<file path="config.mk">
export PLATFORM = ihp-sg13g2
export DESIGN_NAME = mat_mul_stream
export DESIGN_NICKNAME = d
export VERILOG_FILES = /design/src/rtl/mat_mul_stream.sv
export SDC_FILE = /design/constraint.sdc
export NUM_CORES = 2
export LEC_CHECK = 0
export BUFFER_PORTS_ARGS = -buffer_cell sg13g2_buf_2
export CAP_MARGIN = 25
export CORE_MARGIN = 24
export CORE_UTILIZATION = 35
export CTS_CLUSTER_DIAMETER = 200
export CTS_CLUSTER_SIZE = 5
export DETAILED_ROUTE_END_ITERATION = 12
export PLACE_DENSITY_LB_ADDON = 0.12
export SLEW_MARGIN = 20
export SYNTH_ARGS = -nofsm -noshare
export SYNTH_HDL_FRONTEND = slang
export SYNTH_SLANG_ARGS = --single-unit
</file>
<file path="constraint.sdc">
create_clock -name clk -period 7.01 [get_ports clk]
set_input_delay 1.402 -clock clk [delete_from_list [all_inputs] [get_ports clk]]
set_output_delay 1.402 -clock clk [all_outputs]
set_load 0.01 [all_outputs]
</file>
<file path="src/rtl/mat_mul_stream.sv">
// Streaming matrix multiplier: loads an MxK matrix A and a KxN matrix B over
// AXI-Stream style inputs, accumulates C = A*B one inner index per cycle, and
// streams C out row-major through a single-entry register slice.
module mat_mul_stream #(
  parameter int DATA_W = 16,
  parameter int ACC_W  = 40,
  parameter int M      = 2,
  parameter int N      = 2,
  parameter int K_MAX  = 8,
  parameter int KW     = $clog2(K_MAX + 1)
) (
  input  logic              clk,
  input  logic              rst_n,
  input  logic [DATA_W-1:0] s_axis_a_tdata,
  input  logic              s_axis_a_tvalid,
  output logic              s_axis_a_tready,
  input  logic              s_axis_a_tlast,
  input  logic [DATA_W-1:0] s_axis_b_tdata,
  input  logic              s_axis_b_tvalid,
  output logic              s_axis_b_tready,
  input  logic              s_axis_b_tlast,
  output logic [ACC_W-1:0]  m_axis_c_tdata,
  output logic              m_axis_c_tvalid,
  input  logic              m_axis_c_tready,
  output logic              m_axis_c_tlast,
  input  logic [KW-1:0]     cfg_k,
  input  logic              start,
  output logic              busy,
  output logic              done,
  output logic              err
);

  // Row/column index widths; storage is padded to powers of two so that every
  // counter indexes its array with exactly the right number of bits.
  localparam int RW = (M > 1) ? $clog2(M) : 1;
  localparam int NW = (N > 1) ? $clog2(N) : 1;
  localparam int MD = 1 << RW;
  localparam int ND = 1 << NW;
  localparam int KD = 1 << KW;

  localparam logic [2:0] S_IDLE    = 3'd0;
  localparam logic [2:0] S_LOAD_A  = 3'd1;
  localparam logic [2:0] S_LOAD_B  = 3'd2;
  localparam logic [2:0] S_COMPUTE = 3'd3;
  localparam logic [2:0] S_OUTPUT  = 3'd4;
  localparam logic [2:0] S_DONE    = 3'd5;

  logic [2:0]       state;
  logic [KW-1:0]    k_reg;
  logic [RW-1:0]    a_row;
  logic [KW-1:0]    a_col;
  logic [KW-1:0]    b_row;
  logic [NW-1:0]    b_col;
  logic [KW-1:0]    comp_k;
  logic [RW-1:0]    o_row;
  logic [NW-1:0]    o_col;
  logic             o_all_loaded;
  logic             err_q;
  logic [ACC_W-1:0] c_data;
  logic             c_valid;
  logic             c_last;

  logic signed [DATA_W-1:0] a_mem [MD][KD];
  logic signed [DATA_W-1:0] b_mem [KD][ND];
  logic signed [ACC_W-1:0]  acc   [MD][ND];

  logic a_last_beat;
  logic b_last_beat;
  logic comp_last;
  logic o_last_cell;
  logic c_fire;
  logic c_load;
  logic cfg_bad;

  // Signed product of one A and one B element, sign-extended to accumulator width.
  function automatic logic signed [ACC_W-1:0] mac_term(
    input logic signed [DATA_W-1:0] a,
    input logic signed [DATA_W-1:0] b
  );
    logic signed [2*DATA_W-1:0] p;
    p = (2*DATA_W)'(a) * (2*DATA_W)'(b);
    return ACC_W'(p);
  endfunction

  assign a_last_beat = (a_row == RW'(M - 1)) && (a_col == k_reg - KW'(1));
  assign b_last_beat = (b_row == k_reg - KW'(1)) && (b_col == NW'(N - 1));
  assign comp_last   = (comp_k == k_reg - KW'(1));
  assign o_last_cell = (o_row == RW'(M - 1)) && (o_col == NW'(N - 1));
  assign c_fire      = c_valid && m_axis_c_tready;
  assign c_load      = (state == S_OUTPUT) && !o_all_loaded && (!c_valid || m_axis_c_tready);
  assign cfg_bad     = (cfg_k == '0) || (cfg_k > KW'(K_MAX));

  assign s_axis_a_tready = (state == S_LOAD_A);
  assign s_axis_b_tready = (state == S_LOAD_B);
  assign busy            = (state != S_IDLE);
  assign done            = (state == S_DONE);
  assign err             = err_q;
  assign m_axis_c_tdata  = c_data;
  assign m_axis_c_tvalid = c_valid;
  assign m_axis_c_tlast  = c_last;

  // Job sequencing: beat counters, inner-loop counter, error flag and C output slice.
  always_ff @(posedge clk or negedge rst_n) begin
    if (!rst_n) begin
      state        <= S_IDLE;
      k_reg        <= '0;
      a_row        <= '0;
      a_col        <= '0;
      b_row        <= '0;
      b_col        <= '0;
      comp_k       <= '0;
      o_row        <= '0;
      o_col        <= '0;
      o_all_loaded <= 1'b0;
      err_q        <= 1'b0;
      c_data       <= '0;
      c_valid      <= 1'b0;
      c_last       <= 1'b0;
    end else begin
      case (state)
        S_IDLE: begin
          if (start) begin
            k_reg  <= cfg_k;
            err_q  <= 1'b0;
            a_row  <= '0;
            a_col  <= '0;
            b_row  <= '0;
            b_col  <= '0;
            comp_k <= '0;
            if (cfg_bad) begin
              err_q <= 1'b1;
              state <= S_DONE;
            end else begin
              state <= S_LOAD_A;
            end
          end
        end
        S_LOAD_A: begin
          if (s_axis_a_tvalid) begin
            if (s_axis_a_tlast != a_last_beat) err_q <= 1'b1;
            if (a_last_beat) begin
              a_row <= '0;
              a_col <= '0;
              state <= S_LOAD_B;
            end else if (a_col == k_reg - KW'(1)) begin
              a_col <= '0;
              a_row <= a_row + RW'(1);
            end else begin
              a_col <= a_col + KW'(1);
            end
          end
        end
        S_LOAD_B: begin
          if (s_axis_b_tvalid) begin
            if (s_axis_b_tlast != b_last_beat) err_q <= 1'b1;
            if (b_last_beat) begin
              b_row <= '0;
              b_col <= '0;
              state <= S_COMPUTE;
            end else if (b_col == NW'(N - 1)) begin
              b_col <= '0;
              b_row <= b_row + KW'(1);
            end else begin
              b_col <= b_col + NW'(1);
            end
          end
        end
        S_COMPUTE: begin
          if (comp_last) begin
            comp_k       <= '0;
            o_row        <= '0;
            o_col        <= '0;
            o_all_loaded <= 1'b0;
            state        <= S_OUTPUT;
          end else begin
            comp_k <= comp_k + KW'(1);
          end
        end
        S_OUTPUT: begin
          if (c_load) begin
            c_data  <= acc[o_row][o_col];
            c_valid <= 1'b1;
            c_last  <= o_last_cell;
            if (o_last_cell) begin
              o_all_loaded <= 1'b1;
            end else if (o_col == NW'(N - 1)) begin
              o_col <= '0;
              o_row <= o_row + RW'(1);
            end else begin
              o_col <= o_col + NW'(1);
            end
          end else if (c_fire) begin
            c_valid <= 1'b0;
          end
          if (c_fire && c_last) begin
            c_last <= 1'b0;
            state  <= S_DONE;
          end
        end
        S_DONE: begin
          o_all_loaded <= 1'b0;
          state        <= S_IDLE;
        end
        default: state <= S_IDLE;
      endcase
    end
  end

  // Operand storage and accumulators; every entry read in a job is written earlier in that job.
  always_ff @(posedge clk) begin
    if (state == S_LOAD_A && s_axis_a_tvalid) a_mem[a_row][a_col] <= s_axis_a_tdata;
    if (state == S_LOAD_B && s_axis_b_tvalid) b_mem[b_row][b_col] <= s_axis_b_tdata;
    if (state == S_LOAD_B && s_axis_b_tvalid && b_last_beat) begin
      for (int i = 0; i < M; i++) begin
        for (int j = 0; j < N; j++) begin
          acc[RW'(i)][NW'(j)] <= '0;
        end
      end
    end else if (state == S_COMPUTE) begin
      for (int i = 0; i < M; i++) begin
        for (int j = 0; j < N; j++) begin
          acc[RW'(i)][NW'(j)] <= acc[RW'(i)][NW'(j)] +
                                 mac_term(a_mem[RW'(i)][comp_k], b_mem[comp_k][NW'(j)]);
        end
      end
    end
  end

endmodule

</file>
==> metrics.md <==
| Metric | Value |
|---|---|
| Slowest stage delay, CP | 0.37 ns |
| # rows | 129 |
| Final WS setup | 0.456 ns |
| Hold WC Path Type | flip-flop to flip-flop |
| CTS Buffer Depth | 4 |
| Final setup viols | 0 |
| Final hold violation count | 0 |
| Root Buffer | buf_16 |
| Netlist Area Pre-Place | 0.0849 mm2 |
| Sink Count | 619 |
| Sequential cell area fraction in the yosys report | 35.7% |
| Dpl hpwl | 164 mm |
| Syn. warnings | 5 |
| Die Ht | 540 um |
| Status | complete, but fails checks |
| Area added between synthesis and finish | 12.9% |
| N_diodes | 0 |
| WHS | 0.286 ns |
| Commonest non-fill, non-tap cell in the layout | dfrbpq_1 |
| CTS tree | built |
| Commonest cells after routing, fill and taps aside | dfrbpq_1 (618), mux2_1 (552), tiehi (552) |
| Clock skew | 0.0517 ns |
| Top flop regs | a_mem x256, b_mem x256 |
| Total grt overflow | 0 |
| Placed cell count | 5792 |
| Clock Latency Late Sink | 0.45 ns |
| Initial Utilization | 35.4% |
| Routability cong. | 0.488 |
| Failing checks | fanout limit |
| H-tree depth | 5 |
| Max transition margin | 59.3% |
| Die X-Extent | 540 um |
| Post-DRT Antenna Nets | 0 |
| Vias in the first global route | 38100 |
| Reg clk slew, reported paths | 0.02 ns |
| DRC | 0 |
| Max cap viols | 0 |
| Peak Freq | 153 MHz |
| Wire length per cell | 34.4 um |
| Final net count | 6049 |
| Slowest CP cell | a22oi_1 |
| Yosys cell types | 41 |
| Fraction of layout instances using a drive strength above 1 | 6.84% |
| Tap Count | 0 |
| Cell Count, Final, Fillers Out | 6010 |
| Post-Route WL | 207 mm |
| Initial antenna violation count | 1 |
| First-pass GRT wire length | 298 mm |
| Via Count | 37600 |
| Routed wire length on Metal3 | 96.3 mm |
| Largest net degree at the start of global routing | 17 |
| TritonCTS buffer count | 174 |
| Wire length on Metal4 | 5.70 mm |
| Initial drt markers | 1919 |
| Worst slew pin tran | 1.02 ns |
| Synth Register Bits | 619 |
| Core area | 0.240 mm2 |
| Startpoint Class | flip-flop |
| Worst path required time | 7.33 ns |
| Vias/cell | 6.26 |
| Crit path DAT | 6.87 ns |
| Crit-path max FO | 8 |
| Placement Setup Slack | 0.0557 ns |
| Most used cell, CP | o21ai_1 |
| Setup CP Type | flip-flop to flip-flop |
| Fillers | 14800 |
| Die Area | 0.292 mm2 |
| I/O pins | 91 |
| Synth Instances | 5267 |
| Final Cycle Share | 93.5% |
| Detailed Routing Iterations Pass 1 | 5 |
| Metal2 WL | 105 mm |
| Synth Area per Inst | 16.1 um2 |
| Crit end category | flip-flop |
| Slew Limit Fails | 0 |
| Total track usage | 8.91% |
| Number of port buffers | 90 |
| Max-fanout violation count | 1 |
| Min Clock Period, post-route | 6.55 ns |
==> cell type report <==
cell class | instances | area [um2] | area share (%)
Timing Repair Buffer | 602 | 4900 | 5.11
Clock inverter | 3 | 16.3 | 0.0170
Sequential cell | 619 | 30300 | 31.7
Inverter | 164 | 900 | 0.939
Multi-Input combinational cell | 3892 | 47600 | 49.7
Tie cell | 552 | 4010 | 4.18
Clock buffer | 178 | 8050 | 8.41
==> metrics by stage <==
stage                     TNS (ns)  utilization [%]  cell area [um2]
after floorplan                  0                -            88900
after global placement           0             36.4            87300
after detailed placement         0             36.4            87300
after CTS                        0             39.7            95400
after global routing      -0.00775             39.9            95800
final                            0             39.9            95800
==> critical path, delay by kind of cell, from the launching register on <==
family | cells | cell delay, ns
AO/OA/AOI/OAI | 25 | 3.50
buffers and inverters | 6 | 1.06
XOR/XNOR | 6 | 0.84
multiplexers | 2 | 0.49
AND/OR/NAND/NOR | 3 | 0.32
flip-flops | 1 | 0.25
==> routing by layer <==
metal / part of all wire [%] / track usage, %
Metal5: 0.039 / 0
Metal4: 2.8 / 0.303
Metal3: 47 / 15.3
Metal2: 51 / 20.5
==> cells by family (layout without fill, tap and decap cells) <==
logic type	count (synthesis)	after routing	share of synthesized area, %
AO/OA/AOI/OAI	964	964	11.4
XOR/XNOR	616	616	10.5
buffers and inverters	755	947	8.20
flip-flops	619	619	35.7
multiplexers	696	696	18.3
other	1	552	0.00855
AND/OR/NAND/NOR	1616	1616	15.9
==> cells in the mapped netlist (all sizes together) <==
cell type  instances  share of area, %
nand3b            17              0.25
inv              164               1.1
dfrbpq           619                36
o21ai            435               4.7
nor4              14              0.24
nand4             21              0.27
mux4             144               6.5
and4              15              0.26
nand2b           126               1.4
xnor2            444               7.6
a21oi            273               3.0
nand3            140               1.5
nand2            515               4.4
tiehi              1            0.0086
nor2b             88              0.98
and2             107               1.1
a221oi            50              0.86
a22oi            117               1.5
a21o              89               1.3
nor3              66              0.73
or2               54              0.58
xor2             172               2.9
mux2             552                12
and3              15              0.22
buf              591               7.1
nor2             419               3.6
or4                2             0.034
or3               17              0.25
==> final timing paths <==
path / slack [ns] / endpoint / startpoint / cells after the start
max: 0.46 / acc[0][39] / comp_k[1] / 42
max reg2reg: 0.46 / acc[0][39] / comp_k[1] / 42
max in group asynchronous: 4.49 / b_row[0] / rst_n / 5
min: 0.29 / err / err / 2
min in group asynchronous: 1.21 / m_axis_c_tdata[21] / rst_n / 1
min reg2reg: 0.29 / err / err / 2
==> timing repair <==
| action | in CTS | in global routing |
|---|---|---|
| hold buffers | 0 | 0 |
| resized for setup | 2 | 18 |
| setup endpoints to repair | 1 | 4 |
| pin swaps | 0 | 18 |
| gates cloned | 0 | 0 |
| setup buffers | 0 | 37 |
Power is left out: the tool's default activity adds up to more than one toggle a clock period on the data nets, which glitch-free logic cannot reach.
